===== config.mk =====
export PLATFORM = ihp-sg13g2
export DESIGN_NAME = keypad_event_scanner_flat
export DESIGN_NICKNAME = d
export VERILOG_FILES = /design/src/rtl/keypad_event_scanner_pkg.sv /design/src/rtl/keypad_event_scanner_if.sv /design/src/rtl/keypad_event_scanner_fifo.sv /design/src/rtl/keypad_event_scanner.sv /design/src/flat_wrapper.sv
export SDC_FILE = /design/constraint.sdc
export NUM_CORES = 1
export LEC_CHECK = 0
export ABC_AREA = 1
export BUFFER_PORTS_ARGS = -buffer_cell sg13g2_buf_2
export CORE_ASPECT_RATIO = 1.4
export CORE_MARGIN = 22
export CORE_UTILIZATION = 40
export DETAILED_ROUTE_END_ITERATION = 6
export GPL_TIMING_DRIVEN = 0
export PLACE_DENSITY_LB_ADDON = 0.15
export SETUP_SLACK_MARGIN = 0.15
export SYNTH_ARGS = -nofsm -noshare
export SYNTH_HDL_FRONTEND = slang
export SYNTH_HIERARCHICAL = 1
export SYNTH_SLANG_ARGS = --single-unit

===== constraint.sdc =====
create_clock -name clk -period 1.87 [get_ports clk]
set_input_delay 0.0935 -clock clk [delete_from_list [all_inputs] [get_ports clk]]
set_output_delay 0.0935 -clock clk [all_outputs]
set_load 0.01 [all_outputs]

===== src/rtl/keypad_event_scanner_pkg.sv =====
// Shared types and constants for the keypad event scanner: event record, pad key indices
// and the key-code width helper.
package keypad_pkg;

   localparam int KEY_CODE_W = 4;
   localparam int KEY_STAR   = 10;
   localparam int KEY_SHARP  = 11;

   // "release" is a reserved word, so the release flag is called is_release.
   typedef struct packed {
      logic                  is_release;
      logic [KEY_CODE_W-1:0] code;
   } key_evt_t;

   function automatic int code_width(input int num_keys);
      return (num_keys > 1) ? $clog2(num_keys) : 1;
   endfunction

endpackage


===== src/rtl/keypad_event_scanner_if.sv =====
// Event stream between the keypad scanner (master) and its consumer (slave).
interface keypad_event_scanner_if
   import keypad_pkg::*;
#(
   parameter int CODE_W = KEY_CODE_W
) ();

   // valid/ready: master holds evt_valid/evt_code/evt_release stable until the consumer
   // takes the event on a clock edge where evt_valid && evt_ready; ready may depend on valid.
   logic              evt_valid;
   logic              evt_ready;
   logic [CODE_W-1:0] evt_code;
   logic              evt_release;

   modport master (output evt_valid, output evt_code, output evt_release, input evt_ready);
   modport slave  (input evt_valid, input evt_code, input evt_release, output evt_ready);

endinterface


===== src/rtl/keypad_event_scanner_fifo.sv =====
// DEPTH-entry event queue with same-edge push/pop; head is zero whenever the queue is empty.
module key_event_fifo
   import keypad_pkg::*;
#(
   parameter int DEPTH = 4
) (
   input  logic     clk,
   input  logic     rst_n,
   input  logic     push_i,
   input  key_evt_t push_data_i,
   input  logic     pop_i,
   output key_evt_t head_o,
   output logic     valid_o,
   output logic     full_o
);

   localparam int AW = $clog2(DEPTH);

   key_evt_t    mem_q [DEPTH];
   logic [AW:0] wr_ptr_q, wr_ptr_d;
   logic [AW:0] rd_ptr_q, rd_ptr_d;
   logic        empty;
   logic        do_pop;
   logic        do_push;

   // Pointers carry one wrap bit so full and empty are distinguishable.
   assign empty   = (wr_ptr_q == rd_ptr_q);
   assign full_o  = (wr_ptr_q[AW] != rd_ptr_q[AW]) && (wr_ptr_q[AW-1:0] == rd_ptr_q[AW-1:0]);
   assign do_pop  = pop_i && !empty;
   assign do_push = push_i && (!full_o || do_pop);

   assign wr_ptr_d = wr_ptr_q + {{AW{1'b0}}, do_push};
   assign rd_ptr_d = rd_ptr_q + {{AW{1'b0}}, do_pop};

   always_ff @(posedge clk or negedge rst_n) begin
      if (!rst_n) begin
         wr_ptr_q <= '0;
         rd_ptr_q <= '0;
      end else begin
         wr_ptr_q <= wr_ptr_d;
         rd_ptr_q <= rd_ptr_d;
      end
   end

   always_ff @(posedge clk) begin
      if (do_push) begin
         mem_q[wr_ptr_q[AW-1:0]] <= push_data_i;
      end
   end

   assign valid_o = !empty;
   assign head_o  = empty ? '0 : mem_q[rd_ptr_q[AW-1:0]];

endmodule


===== src/rtl/keypad_event_scanner.sv =====
// Keypad front end: synchronise raw keys, scan and debounce them round-robin, queue
// press/release events, and keep a registered direct-select tap for legacy consumers.
module keypad_event_scanner
   import keypad_pkg::*;
#(
   parameter int NUM_KEYS       = 12,
   parameter int CODE_W         = KEY_CODE_W,
   parameter int HIST           = 3,
   parameter int SCAN_DIV       = 1,
   parameter int DEPTH          = 4,
   parameter bit REPORT_RELEASE = 1'b1
) (
   input  logic                clk,
   input  logic                rst_n,
   input  logic                enable,
   input  logic [NUM_KEYS-1:0] key_in,
   input  logic [CODE_W-1:0]   dir_sel,
   output logic                dir_out,
   output logic [NUM_KEYS-1:0] pressed,
   output logic                overflow,
   input  logic                ovf_clr,
   keypad_event_scanner_if.master evt
);

   localparam int DIV_W = (SCAN_DIV > 1) ? $clog2(SCAN_DIV) : 1;

   logic [NUM_KEYS-1:0] sync1_q, sync2_q;
   logic [DIV_W-1:0]    div_q, div_d;
   logic [CODE_W-1:0]   idx_q, idx_d;
   logic [HIST-1:0]     hist_q [NUM_KEYS];
   logic [HIST-1:0]     hist_d [NUM_KEYS];
   logic [NUM_KEYS-1:0] pressed_q, pressed_d;
   logic                dir_q, dir_d;
   logic                ovf_q, ovf_d;

   logic            step;
   logic [HIST-1:0] sample_hist;
   logic            push_req;
   key_evt_t        push_evt;
   key_evt_t        head;
   logic            fifo_valid;
   logic            fifo_full;
   logic            pop;

   assign step = enable && (div_q == DIV_W'(SCAN_DIV - 1));

   // One key is visited per step, so at most one event can appear per clock.
   always_comb begin
      div_d       = div_q;
      idx_d       = idx_q;
      hist_d      = hist_q;
      pressed_d   = pressed_q;
      sample_hist = '0;
      push_req    = 1'b0;
      push_evt    = '0;
      if (enable) begin
         div_d = step ? '0 : div_q + 1'b1;
      end
      if (step) begin
         sample_hist        = hist_q[idx_q] << 1;
         sample_hist[0]     = sync2_q[idx_q];
         hist_d[idx_q]      = sample_hist;
         push_evt.code      = KEY_CODE_W'(idx_q);
         if (&sample_hist && !pressed_q[idx_q]) begin
            pressed_d[idx_q]    = 1'b1;
            push_req            = 1'b1;
         end else if (~|sample_hist && pressed_q[idx_q]) begin
            pressed_d[idx_q]    = 1'b0;
            push_req            = REPORT_RELEASE;
            push_evt.is_release = 1'b1;
         end
         idx_d = (idx_q == CODE_W'(NUM_KEYS - 1)) ? '0 : idx_q + 1'b1;
      end
   end

   // Out-of-range selects match no key and read as 0.
   always_comb begin
      dir_d = 1'b0;
      for (int k = 0; k < NUM_KEYS; k++) begin
         if (dir_sel == CODE_W'(k)) begin
            dir_d = sync2_q[k];
         end
      end
   end

   assign pop   = fifo_valid && evt.evt_ready;
   // A drop in the same cycle as ovf_clr keeps the flag set.
   assign ovf_d = (ovf_clr ? 1'b0 : ovf_q) | (push_req && fifo_full && !pop);

   always_ff @(posedge clk or negedge rst_n) begin
      if (!rst_n) begin
         sync1_q   <= '0;
         sync2_q   <= '0;
         div_q     <= '0;
         idx_q     <= '0;
         pressed_q <= '0;
         dir_q     <= 1'b0;
         ovf_q     <= 1'b0;
         for (int k = 0; k < NUM_KEYS; k++) begin
            hist_q[k] <= '0;
         end
      end else begin
         sync1_q   <= key_in;
         sync2_q   <= sync1_q;
         div_q     <= div_d;
         idx_q     <= idx_d;
         pressed_q <= pressed_d;
         dir_q     <= dir_d;
         ovf_q     <= ovf_d;
         hist_q    <= hist_d;
      end
   end

   key_event_fifo #(
      .DEPTH (DEPTH)
   ) u_fifo (
      .clk         (clk),
      .rst_n       (rst_n),
      .push_i      (push_req),
      .push_data_i (push_evt),
      .pop_i       (pop),
      .head_o      (head),
      .valid_o     (fifo_valid),
      .full_o      (fifo_full)
   );

   assign evt.evt_valid   = fifo_valid;
   assign evt.evt_code    = CODE_W'(head.code);
   assign evt.evt_release = head.is_release;
   assign pressed         = pressed_q;
   assign overflow        = ovf_q;
   assign dir_out         = dir_q;

endmodule


===== src/flat_wrapper.sv =====
// flat-port wrapper written by rule: the top's interface ports become plain ports
module keypad_event_scanner_flat import keypad_pkg::*;
#(
   parameter int NUM_KEYS       = 12,
   parameter int CODE_W         = KEY_CODE_W,
   parameter int HIST           = 3,
   parameter int SCAN_DIV       = 1,
   parameter int DEPTH          = 4,
   parameter bit REPORT_RELEASE = 1'b1
)
  (clk, rst_n, enable, key_in, dir_sel, dir_out, pressed, overflow, ovf_clr, evt_evt_valid, evt_evt_code, evt_evt_release, evt_evt_ready);
  keypad_event_scanner_if #(.CODE_W(CODE_W)) evt_i ();
  input  logic clk;
  input  logic rst_n;
  input  logic enable;
  input  logic [NUM_KEYS-1:0] key_in;
  input  logic [CODE_W-1:0] dir_sel;
  output logic dir_out;
  output logic [NUM_KEYS-1:0] pressed;
  output logic overflow;
  input  logic ovf_clr;
  output wire logic [$bits(evt_i.evt_valid)-1:0] evt_evt_valid;
  output wire logic [$bits(evt_i.evt_code)-1:0] evt_evt_code;
  output wire logic [$bits(evt_i.evt_release)-1:0] evt_evt_release;
  input wire logic [$bits(evt_i.evt_ready)-1:0] evt_evt_ready;
  assign evt_evt_valid = evt_i.evt_valid;
  assign evt_evt_code = evt_i.evt_code;
  assign evt_evt_release = evt_i.evt_release;
  assign evt_i.evt_ready = evt_evt_ready;
  keypad_event_scanner #(.NUM_KEYS(NUM_KEYS), .CODE_W(CODE_W), .HIST(HIST), .SCAN_DIV(SCAN_DIV), .DEPTH(DEPTH), .REPORT_RELEASE(REPORT_RELEASE)) u_core (.clk(clk), .rst_n(rst_n), .enable(enable), .key_in(key_in), .dir_sel(dir_sel), .dir_out(dir_out), .pressed(pressed), .overflow(overflow), .ovf_clr(ovf_clr), .evt(evt_i));
endmodule

==> results.txt, run 1 <==
In this run the power spent charging and discharging nets is 2.41 mW. Headroom to the max-slew limit came out at 87.2%. The largest total area in the synthesized netlist belongs to sg13g2_dfrbpq_1. The per-instance average area after synthesis is 15.9 µm², and the antenna cell count is 0. The final critical-path share of the clock period works out to 105%. Relative to the synthesized area, the layout overhead comes to 32.7%.

The worst setup path is launched from a flop. Total global routing overflow: 0. On the critical path the largest part of the delay comes from buffers and inverters. The path class of the tightest hold or removal check is in2reg. Counting instances in the post-synthesis netlist gives the leading cell types as sg13g2_nand2_1, sg13g2_dfrbpq_1, sg13g2_nor2_1. Power spread over the standard cell area amounts to 749 mW/mm².

The via count of the first global-routing pass came out at 4,127. At the pin with the least slew margin, the transition time is 321 ps. The Yosys step of the flow raised 5 warnings.

The number of hold violations in the final report is 0. During I/O placement, the number of pins put on the boundary was 41. The number of DRC violations after detailed-routing iteration 0 came out at 274. The run gives 22.4% as the relative contribution of the clock network to total power. The fraction of layout instances using a drive strength above 1 is 24.8%, and the total buffers and inverters traversed by the critical path is 20. For this floorplan the total number of well-tap instances is 0.

Ranked by total cell area, the synthesized netlist is headed by sg13g2_dfrbpq_1, sg13g2_nand2_1, sg13g2_nor2_1. The number of buffers on the longest clock path was 2. Sequential cells burn 41.5% of the power.

The worst path setup slack after routing was -89.3 ps. Among all flip-flop cells after synthesis, the most frequent one is sg13g2_dfrbpq_1. The die covers 0.0361 mm². CTS placed an instance of sg13g2_buf_8 at the clock tree root. The first global-routing pass estimated 28,500 µm of wire.

At the end of the flow, the number of nets in the layout was 737. Wires add up to 18,600 µm. Number of standard cells after synthesis: 534. The remaining antenna violation count after routing is 0, and the H-tree depth is 4. The clock insertion delay at the later pin of the skew report was 300 ps; the area occupied by multi-input gates was 0.00346 mm². The sequential cell area was 0.00456 mm². The minimum clock period came out at 1960 ps.

The pre-antenna-repair detailed-routing pass consisted of 4 iterations. The top cell type by area accounts for 53.8% of the synthesized area. The tools report the final setup TNS as -164 ps. The logs give 17 for the number of buffers created by CTS and 17 for the pin count of the biggest net entering global routing. After detailed routing, the average wire length per cell comes to 25.9 µm. The share of total power in combinational logic is 36.1%. The initial utilization of the core area, before any placement, comes to 40.7%. The placer's final routability congestion estimate is 0.518.

In this run the horizontal extent of the chip is 167 µm. The run gives 8.41 mW as the post-route total power. Across the VDD grid, the largest voltage drop is 11.0 mV.

The tools report the required time at the worst-slack endpoint as 2050 ps. The most numerous cell type found on the critical path is sg13g2_buf_1. The filler cells instantiated in the layout total 1,171.

The worst setup path is captured at a flop. For the final database, setup skew stands at 5.65 ps. The worst setup path is of the reg2reg kind. The combined area of all synthesized cells is 0.00847 mm², and the count of final max-slew check failures is 0.

The tools report the total number of clock tree sinks as 93. TritonCTS built the clock tree. The tools report the total global routing track utilization as 7.06%.

The count of buffers added on input and output ports is 40. For this run, the top clock speed supported by timing is 510 MHz. Net switching is 28.6% of the power. The number of placement rows came out at 45. The wire-length estimate of the detail-placed layout is 13,600 µm. The CTS clock-pin slew for the worst setup and hold paths is 30 ps, and the internal power summed over all cells is 6.00 mW.

Average via count per standard cell: 5.92. The flow ran to the end, but the final reports show violations. The number of max-cap violations came out at 0. The maximum fanout along the worst path was 4. The number of max-fanout violations in the final report came out at 1. Summing over every cut layer, the via total after detailed routing is 4,247.

The analysis attributes to cell leakage a power of 684 nW. For this design, the slowest cell found on the critical path is sg13g2_dfrbpq_2. In this run the standard cell core region covers 0.0208 mm². On the worst path, the slowest cell contributes a delay of 200 ps. The most numerous cell in the Yosys netlist is sg13g2_nand2_1. Setup violations remaining at the end of the flow were counted as 7. Measured along the y axis, the die boundary spans 216 µm.

For the critical path arrival, the log shows 2140 ps. The final reports fail on max-fanout violations, negative setup slack. The post-synthesis register bit count is 93, and the sequential element share of the synthesized area is 53.8%. Setup repair after global routing could not meet its margin everywhere.

In this run the register-to-register setup slack is -90 ps. The initial antenna violation count was 0. The detailed-route DRC error count came out at 0. In this run, distinct cell masters in the synthesized netlist total 30.
## final timing paths
check / startpoint / end / cells after the start
max: u_core/idx_q[0] / u_core/pressed[5] / 25
min: dir_sel[3] / u_core/dir_out / 3
max reg2reg: u_core/idx_q[0] / u_core/pressed[5] / 25
min reg2reg: u_core/sync1_q[3] / u_core/sync2_q[3] / 0
max in group asynchronous: rst_n / u_core/sync1_q[6] / 6
min in group asynchronous: rst_n / u_core/idx_q[1] / 3
## per-stage QoR
stage	area, µm²	util (%)	instances	worst slack, ps	hold WS (ps)
2_1_floorplan	8600	-	553	249	126
3_3_place_gp	8970	43.1	593	-242	185
3_5_place_dp	9200	44.2	625	-1230	184
4_1_cts	10900	52.5	703	-4.35	87.3
5_1_grt	11200	54.0	717	-179	90.6
6_report	11200	54.0	717	-89.3	106
## kinds of logic (layout without fill, tap and decap cells)
family | Yosys count | count (layout) | share of synthesized area, %
XOR/XNOR | 9 | 9 | 1.54
AND/OR/NAND/NOR | 307 | 307 | 30.1
AO/OA/AOI/OAI | 61 | 61 | 7.07
flip-flops | 93 | 93 | 53.8
multiplexers | 5 | 5 | 1.07
buffers and inverters | 58 | 222 | 6.30
other | 1 | 20 | 0.0857
## what timing repair did
action,CTS,global route
endpoints found under the hold margin,14,0
pin swaps,19,28
hold buffers,14,0
setup buffers,45,14
cloned,0,0
endpoints found under the setup margin,54,36
resized for setup,56,43
## cell usage in the layout, fill, tap and decap left out
cell                  Yosys  layout
sg13g2_nand2_1          108      97
sg13g2_dfrbpq_1          93      91
sg13g2_nor2_1            81      71
sg13g2_buf_1              5      58
sg13g2_buf_2              2      54
sg13g2_nand3_1           42      42
sg13g2_a21oi_1           40      38
sg13g2_inv_1             37      37
sg13g2_nand2_2           18      29
sg13g2_buf_8              8      25
sg13g2_buf_16             1      22
sg13g2_nor2_2            10      20
sg13g2_tiehi              1      20
sg13g2_nor2b_1           20      18
sg13g2_dlygate4sd3_1      0      14
sg13g2_nor3_1            13      13
sg13g2_o21ai_1            8       8
sg13g2_a22oi_1            6       6
sg13g2_nor2b_2            4       6
sg13g2_inv_2              4       5
sg13g2_xnor2_1            5       5
sg13g2_buf_4              1       5
sg13g2_mux2_1             5       5
sg13g2_a21oi_2            2       4
sg13g2_xor2_1             4       4
sg13g2_nor3_2             4       4
sg13g2_nand4_1            4       4
sg13g2_a221oi_1           3       3
sg13g2_and2_1             2       2
sg13g2_a21o_1             2       2
sg13g2_dfrbpq_2           0       2
sg13g2_inv_4              0       1
sg13g2_or4_1              1       1
sg13g2_inv_8              0       1
## state kept, by name, indices dropped and copies added (netlist names)
signal and cells:
u_core/u_fifo/wr_ptr_q 3, u_core/sync2_q 12, u_core/sync1_q 12, u_core/dir_out 1
u_core/div_q 1, u_core/hist_q 24, u_core/u_fifo/mem_q 20, u_core/u_fifo/rd_ptr_q 3
u_core/overflow 1, u_core/pressed 12, u_core/idx_q 4
## worst register-to-register path, stage by stage (launching register included)
cell	delay, ps
sg13g2_dfrbpq_2	200
sg13g2_buf_8	80
sg13g2_buf_16	60
sg13g2_nand2_2	60
sg13g2_buf_1	80
sg13g2_buf_1	80
sg13g2_buf_2	80
sg13g2_buf_2	70
sg13g2_buf_2	70
sg13g2_buf_1	60
sg13g2_buf_1	70
sg13g2_buf_1	70
sg13g2_buf_1	70
sg13g2_buf_1	60
sg13g2_buf_1	60
sg13g2_buf_1	60
sg13g2_buf_1	60
sg13g2_buf_1	60
sg13g2_buf_2	70
sg13g2_buf_1	60
sg13g2_buf_1	70
sg13g2_buf_2	80
sg13g2_nor2_2	70
sg13g2_nand2_2	60
sg13g2_nand2_2	40
sg13g2_nand2_2	40
## cell type report
| cell class | instances | share of cell area [%] |
|---|---|---|
| plain buffers | 17 | 2.91 |
| clock buffers | 17 | 6.67 |
| clock inverters | 3 | 0.145 |
| inverters | 41 | 2.23 |
| multi-input cells | 382 | 30.8 |
| flip-flops and latches | 93 | 40.6 |
| tie cells | 20 | 1.29 |
| repair buffers | 144 | 15.3 |
## power by group through the flow
stage | sequential, mW | clock (mW) | combinational [mW]
3_5_place_dp | 3.50 | 0 | 2.29
6_report | 3.49 | 1.89 | 3.04
5_1_grt | 3.52 | 1.99 | 3.31
3_3_place_gp | 3.49 | 0 | 2.12
4_1_cts | 3.48 | 1.91 | 2.79
2_1_floorplan | 3.46 | 0 | 1.55
## routing by layer
layer | vias up | track usage (%) | share of wire [%] | wire, µm
Metal1 | 2155 | - | - | -
Metal2 | 1948 | 19.5 | 58 | 10800
Metal3 | 144 | 8.94 | 36 | 6620
Metal4 | 0 | 1.19 | 6.4 | 1180
Metal5 | - | 0 | 0 | 0
Note: power is estimated with default switching activity, not from simulation.
==> run 2: changes to the inputs <==
PLACE_DENSITY = 0.57   (was not set)
PLACE_DENSITY_LB_ADDON = not set   (was 0.15)
SYNTH_HIERARCHICAL = not set   (was 1)
==> run 2 against run 1 <==
  * The flow finishes with violations (max-fanout violations)
  * Clock power is essentially flat
  * Clock skew grew 6.9 ps
  * Hold slack lost 73 ps
  * Register-to-register slack gained 230 ps
  * Setup slack gained 230 ps
  * Fmax grew 14%
  * Via count shrank 6.1%
  * Area after synthesis shrank 3.6%
  * Global-route usage shrank 0.24 points
  * Critical path type unchanged
==> results.txt, run 2 <==
The number of DRC violations after detailed-routing iteration 0 was 223. Most used cell along the critical path: sg13g2_nand2_2. After technology mapping, the gate count stands at 507.

Of all nets on the critical path, the largest fanout is 8. Summing all non-filler instances in the final layout gives an area of 0.0107 mm². The run gives 0.491 as the placer's final routability congestion estimate. For this run, the detailed router's first-pass iteration total came to 4. The buffer cell driving the clock tree root was sg13g2_buf_8. Entering global routing, the biggest net connects 17 pins. Of the total power, combinational logic draws 32.5%.

The number of buffers created by CTS was 17; the leakage component of the power was 664 nW. The most used flip-flop cell after synthesis is sg13g2_dfrbpq_1. At the later pin of the worst-skew pair, clock insertion delay measures 300 ps.

Of the total power, the clock network draws 23.4%. The H-tree depth was 4; the average via count per standard cell was 5.98. Detailed placement finished with a half-perimeter wire length of 12,900 µm.

The critical path arrival is 1910 ps. The tools report the remaining antenna violation count after routing as 0. The tools report the detailed-route DRC error count as 0. The worst path uses 92.3% of the clock period. The run finished, with violations left. The sequential cells in the finished layout cover a total of 0.00456 mm². Measured along the y axis, the die boundary spans 213 µm.

The per-instance average area after synthesis was 16.1 µm²; the standard cell area after detailed placement was 0.00890 mm². The tools report the smallest hold slack as 33.5 ps. 0 antenna diodes ended up in the layout. The number of warnings issued by yosys was 1; the placeable core area was 0.0200 mm². The number of max-cap violations is 0, and the power spent charging and discharging nets is 2.26 mW.

TritonCTS built the clock tree. During tapcell insertion the tool placed 0 well taps. The number of buffers on the longest clock path came out at 2. For the starting density of the core, the log shows 40.7%. The type of the setup path with the least slack was reg2reg. The number of max-fanout violations in the final report was 1; the power density of the placed cells was 754 mW/mm².

Setup repair after global routing could not meet its margin everywhere. The area occupied by multi-input gates was 0.00333 mm². In this run switching power makes up 28.1% of total power.

The initialized floorplan defines 44 standard-cell rows. For the initial antenna violation count, the log shows 0. The commonest non-fill, non-tap cell in the layout was sg13g2_dfrbpq_1. For the final count of negative-setup-slack endpoints, the log shows 0. Counting flops and latches in the post-synthesis netlist gives 93.

The highest cell delay on the worst timing path is 220 ps, and the total buffers and inverters traversed by the critical path is 6. Fill cells in the final layout number 1,113. Highest-delay cell along the critical path: sg13g2_dfrbpq_2. The synthesized design spends more area on one cell type than any other, namely sg13g2_dfrbpq_1.

In this run the horizontal extent of the chip is 165 µm. Dividing the detail-routed wire length by the instance count gives 25.9 µm. STA puts the critical path data required time at 2050 ps.

The routed design has 17,300 µm of wire. In the final design database the tool counted 687 nets. The logs give 0.00816 mm² for the combined area of all synthesized cells and 0 for the total global routing overflow.

The critical path startpoint category is a flop. The CTS clock-pin slew for the worst setup and hold paths works out to 30 ps. The number of hold violations in the final report is 0, and the internal power summed over all cells is 5.79 mW. The number of ports placed on the die boundary was 41; the number of buffers inserted by port buffering was 40.

Family with the most delay on the worst path: simple AND/OR/NAND/NOR gates. The final reports fail on max-fanout violations. The tools report the achievable clock frequency as 580 MHz. The post-route netlist has 24.9% of its cells at a drive strength greater than 1. After layout, the minimum clock period comes to 1730 ps.

The top cell types in the final layout, fill and taps aside, are sg13g2_dfrbpq_1, sg13g2_nand2_1, sg13g2_buf_1, sg13g2_nor2_1, sg13g2_buf_2. After synthesis, the cell types taking the most area are sg13g2_dfrbpq_1, sg13g2_nand2_1, sg13g2_nor2_1. The area added between synthesis and finish came out at 30.7%. Across all layers, the routed design uses 3,986 vias. For the count of final max-slew check failures, the log shows 0. The register with the most flip-flops in the final layout is u_core.hist_q. In the post-synthesis netlist, the cell with the most instances is sg13g2_nand2_1.

The share of total power dissipated in sequential elements is 44.0%. The final clock skew was 12.6 ps; the transition at the pin with the smallest max-transition slack was 316 ps. For the via count of the first global-routing pass, the log shows 3,851. STA classifies the critical path endpoint as a flop. After synthesis, the most frequently instantiated cells are sg13g2_nand2_1, sg13g2_dfrbpq_1, sg13g2_nor2_1.

Across every metal layer, demand over resource in global routing totals 6.82%. Counting distinct cell types in the post-synthesis netlist gives 30. Measured against its own limit, the worst slew margin works out to 87.4%. The first global-routing pass estimated 26,200 µm of wire.

The tree built by TritonCTS fans out to 93 sinks. The fraction of post-synthesis cell area in the top cell type by area came out at 55.9%. The largest voltage drop on the vdd net came out at 21.8 mV. Type of the worst min-delay path: in2reg. The register with the most flip-flops in the layout has 24 of them. The die covers 0.0351 mm². The run gives 55.9% as the sequential element share of the synthesized area. Traced cell by cell, the critical path runs through buf_16, buf_16, nand2_2, buf_8, nor2b_2, nor2_2, nand2_2, nand2_2, nand2_2, nor2_2, nor2b_2, nand2_2, nand2_2, buf_8, nand4_1, buf_4, buf_1, nand2_1.
==> run 2: per-layer routing <==
metal	wire length, µm	up-vias	track usage, %
Metal3	6250	102	9.07
Metal1	-	2046	-
Metal2	10200	1838	19.1
Metal4	806	0	0.233
Metal5	0	-	0
==> run 2: power groups by stage <==
| stage | Combinational, mW | Clock (mW) | Sequential, mW |
|---|---|---|---|
| after global routing | 2.84 | 1.99 | 3.58 |
| after detailed placement | 2.03 | 0 | 3.56 |
| final | 2.62 | 1.88 | 3.54 |
| after floorplan | 1.36 | 0 | 3.51 |
| after CTS | 2.35 | 1.92 | 3.54 |
| after global placement | 1.90 | 0 | 3.55 |
==> run 2: worst register-to-register path, stage delays in order, from the launching register on <==
cell	delay (ps)
sg13g2_dfrbpq_2	220
sg13g2_buf_16	90
sg13g2_buf_16	70
sg13g2_nand2_2	40
sg13g2_buf_8	100
sg13g2_nor2b_2	40
sg13g2_nor2_2	60
sg13g2_nand2_2	60
sg13g2_nand2_2	40
sg13g2_nand2_2	50
sg13g2_nor2_2	110
sg13g2_nor2b_2	140
sg13g2_nand2_2	80
sg13g2_nand2_2	90
sg13g2_buf_8	100
sg13g2_nand4_1	90
sg13g2_buf_4	130
sg13g2_buf_1	80
sg13g2_nand2_1	30
==> run 2: final cells by class <==
class	count	share of cell area, %
Buffer	20	2.38
Clock buffer	17	7.03
Clock inverter	3	0.153
Inverter	39	2.28
Multi-Input combinational cell	354	31.3
Sequential cell	93	42.8
Tie cell	20	1.36
Timing Repair Buffer	121	12.8
==> run 2: logic make-up after synthesis <==
family | count (synthesis) | share of synthesized area, %
AO/OA/AOI/OAI | 65 | 7.76
XOR/XNOR | 9 | 1.60
buffers and inverters | 59 | 5.61
flip-flops | 93 | 55.9
multiplexers | 5 | 1.11
other | 1 | 0.0890
AND/OR/NAND/NOR | 275 | 28.0
==> run 2: timing repair <==
item / 4_1_cts / 5_1_grt
setup buffers: 24 / 10
cloned: 0 / 0
pin swaps: 14 / 29
resized for setup: 50 / 52
endpoints found under the hold margin: 14 / 0
endpoints found under the setup margin: 52 / 43
hold buffers: 14 / 0
==> run 2: worst paths after layout <==
path                               startpoint                         to  slack, ps  cells past startpoint
hold reg to reg            u_core.sync1_q[11]         u_core.sync2_q[11]        190                      0
hold / removal                  evt_evt_ready  u_core.u_fifo.rd_ptr_q[0]         30                      3
setup / recovery              u_core.idx_q[0]  u_core.u_fifo.wr_ptr_q[1]        140                     18
min in group asynchronous               rst_n             u_core.dir_out        280                      3
setup reg to reg              u_core.idx_q[0]  u_core.u_fifo.wr_ptr_q[1]        140                     18
max in group asynchronous               rst_n          u_core.hist_q[18]       1030                      5
==> run 2: stage by stage <==
step	setup WS, ps	instances	setup TNS, ps	power (mW)	utilization [%]
final	145	667	0	8.05	53.2
after global routing	39.3	667	0	8.41	53.2
after CTS	152	657	0	7.81	51.5
after detailed placement	-532	599	-14730	5.59	44.4
after global placement	-140	566	-896	5.45	43.2
after floorplan	401	526	0	4.87	-
==> run 3: changes to the inputs <==
CORE_UTILIZATION = 59   (was 40)
CTS_BUF_LIST = sg13g2_buf_8 sg13g2_buf_16   (was not set)
PLACE_DENSITY = 0.8   (was 0.57)
==> run 3 against run 2 <==
  * The run still ends with max-fanout violations unresolved
  * Combinational power about the same
  * Total power rose by 0.36%
  * Via count rose by 8.4%
  * Flip-flop and latch count unchanged
  * Cell area is 0.60% higher
  * Highest routed layer is now Metal5
==> results.txt, run 3 (synthesized netlist as in run 2, its figures left out) <==
The logs give 17 for the pin count of the biggest net entering global routing and 84.5% for the worst max-slew margin expressed relative to the limit. At the worst endpoint, the arrival time is 2030 ps. Compared with the post-synthesis result, the final layout area differs by 31.5%. Setup violations remaining at the end of the flow were counted as 0. The placeable core area is 0.0135 mm², and the number of detailed-routing iterations run before antenna repair is 5. In the layout the commonest cells are sg13g2_dfrbpq_1, sg13g2_nand2_1, sg13g2_buf_1, sg13g2_nor2_1, sg13g2_buf_2.

The cell family contributing the most delay on the critical path is simple AND/OR/NAND/NOR gates. The fraction of layout instances using a drive strength above 1 works out to 24.9%. u_core.hist_q holds more flip-flops than any other register.

The tools report the final wirelength as 17,700 µm. Of all nets on the critical path, the largest fanout is 8. The run gives 0.0263 mm² as the area enclosed by the die boundary. The run finished, with violations left. Counting stages on the worst path, the most repeated cell is sg13g2_a21oi_2.

The highest-delay cell along the critical path was sg13g2_dfrbpq_2. The wire length per cell after detailed routing came out at 26.1 µm. The commonest non-fill, non-tap cell in the layout was sg13g2_dfrbpq_1. The run gives 0.493 as the placer's final routability congestion estimate. The critical path starts at u_core.idx_q[1].

The smallest hold slack was 29.8 ps. In this run, the number of DRC markers left after iteration 0 of detailed routing was 579. The buffer cell driving the clock tree root was sg13g2_buf_8.

During I/O placement, the number of pins put on the boundary was 41. Once the floorplan was initialized, standard cells occupied 60.6% of the core. Setup repair after global routing could not meet its margin everywhere. The leakage component of the power is 273 nW.

The transition at the pin with the smallest max-transition slack came out at 389 ps. The run gives 700 as the final-stage net count. The number of max-fanout violations in the final report was 1.

The source of the worst register-to-register timing path is u_core.idx_q[1]. The hold path startpoint was evt_evt_ready. Of the total power, combinational logic draws 32.8%. The count of final max-slew check failures was 0; the power spent charging and discharging nets was 2.30 mW. The logs give 4,319 for the via count of the routed design and 5.78 mW for the internal power summed over all cells.

From bottom edge to top edge, the die measures 183 µm. Across the VDD grid, the largest voltage drop is 5.70 mV. During placement, the flow inserted port buffers numbering 40. The filler cells instantiated in the layout total 476. The minimum clock period is 1860 ps, and the number of placed cells counting well taps is 597. The min-delay analysis places its worst path in the category in2reg. The clock drives 93 sinks. For the worst setup path, the data required time is 2040 ps.

The tools report the number of max-cap violations as 0. Estimated wirelength of the detail-placed design: 11,800 µm. Summing all flip-flop and latch instances after layout gives 0.00456 mm². TritonCTS built the clock tree.

The later pin in the worst-skew pair is clocked with a latency of 300 ps. The number of clock buffers added by TritonCTS is 17. For the H-tree depth, the log shows 4. The CTS clock-pin slew for the worst setup and hold paths came out at 30 ps. The antenna cell count was 0. The die is 143 µm wide. The capturing element type of the critical path was a flop.

The total global routing track utilization is 9.12%, and the power density of the placed cells is 753 mW/mm². The final critical-path share of the clock period came out at 99.5%. Summing all placed instances gives a cell area of 0.00888 mm². The critical path goes through buf_1, inv_4, nand2_2, buf_1, nor2b_1, a21oi_2, a21oi_2, nor2_2, nor2_2, nand3_1, buf_2, a21oi_2, buf_8, buf_16, nand4_1, nand2_1. The tools report the detailed-route DRC error count as 0. For flop-to-flop paths, the worst setup slack is 10 ps. Together, buffers and inverters on the worst path number 6. The clock arrives with 7.58 ps of skew. The highest cell delay on the worst timing path was 200 ps.

With fillers left out, the area of the finished cells amounts to 0.0107 mm². The switching share of total power was 28.4%. The initial antenna violation count came out at 0. The worst setup path is launched from a flop. Well tap count: 0. For the remaining antenna violation count after routing, the log shows 0.

Sequential cells burn 43.9% of the power. The number of flip-flops under the largest register name is 24. Summing all multi-input logic gate instances after layout gives 0.00333 mm². The post-layout instance count excluding filler cells was 680. For the routed length on Metal4, the log shows 1920 µm. The type of the setup path with the least slack was reg2reg.

Global routing finished with a remaining overflow of 0. In the detailed route, the total length drawn on Metal3 is 6150 µm. The via count of the first global-routing pass is 3,831, and the number of hold violations in the final report is 0. The checks that failed: max-fanout violations. The logs give 36 for the number of placement rows and 9610 µm for the wire length on Metal2. The average via count per standard cell came out at 6.35.

The global-route wire length before repair is 26,100 µm, and the post-route total power is 8.07 mW. The logs give 2 for the number of buffers on the longest clock path and 23.2% for the relative contribution of the clock network to total power. Static timing analysis puts the maximum clock frequency at 538 MHz.
==> run 3: changes by cell type in the layout (fill, tap and decap cells not counted), sizes merged <==
cell  before  now
buf      144  157
==> run 3: worst min-delay path, cell delays in order <==
cell and delay, ps:
sg13g2_buf_2 60, sg13g2_nand2_1 60, sg13g2_xnor2_1 70
==> run 3: per-stage QoR <==
| step | utilization (%) | setup TNS (ps) | setup WS, ps |
|---|---|---|---|
| floorplan | - | 0 | 401 |
| global placement | 64.3 | 0 | 33.3 |
| detailed placement | 66.0 | -11940 | -447 |
| CTS | 76.8 | 0 | 152 |
| global route | 79.7 | -711 | -83.1 |
| finish | 79.7 | 0 | 10.1 |
==> run 3: worst paths after layout <==
path | endpoint | cells after the start
hold / removal | u_core.u_fifo.rd_ptr_q[0] | 3
setup reg to reg | u_core.u_fifo.mem_q[0][3] | 16
max in group asynchronous | u_core.sync1_q[6] | 5
setup / recovery | u_core.u_fifo.mem_q[0][3] | 16
min in group asynchronous | u_core.pressed[5] | 2
hold reg to reg | u_core.sync2_q[7] | 0
==> run 3: routing by layer <==
metal   vias to the layer above  global-route usage [%]  part of all wire (%)
Metal5                        -                       0                  0.32
Metal4                        8                   0.564                    11
Metal3                      286                    11.6                    35
Metal2                     1952                    25.9                    54
Metal1                     2073                       -                     -
==> run 3: what timing repair did <==
| action | in CTS | in global routing |
|---|---|---|
| setup buffers | 29 | 20 |
| gates resized for setup | 46 | 55 |
| hold buffers | 14 | 0 |
| pin swaps | 17 | 21 |
| endpoints found under the setup margin | 52 | 51 |
| endpoints found under the hold margin | 14 | 0 |
==> run 3: cell type report <==
cell class	count	area share [%]
sequential	93	42.5
multi-input combinational	354	31.1
timing repair buffer	134	13.4
clock buffer	17	6.98
buffer	20	2.37
inverter	39	2.15
tie	20	1.35
clock inverter	3	0.152
==> run 3: power by group through the flow <==
stage / clock network [mW] / registers, mW / logic (mW)
6_report: 1.87 / 3.55 / 2.65
5_1_grt: 1.97 / 3.57 / 2.86
4_1_cts: 1.90 / 3.53 / 2.38
3_5_place_dp: 0 / 3.55 / 1.98
3_3_place_gp: 0 / 3.54 / 1.81
2_1_floorplan: 0 / 3.51 / 1.36
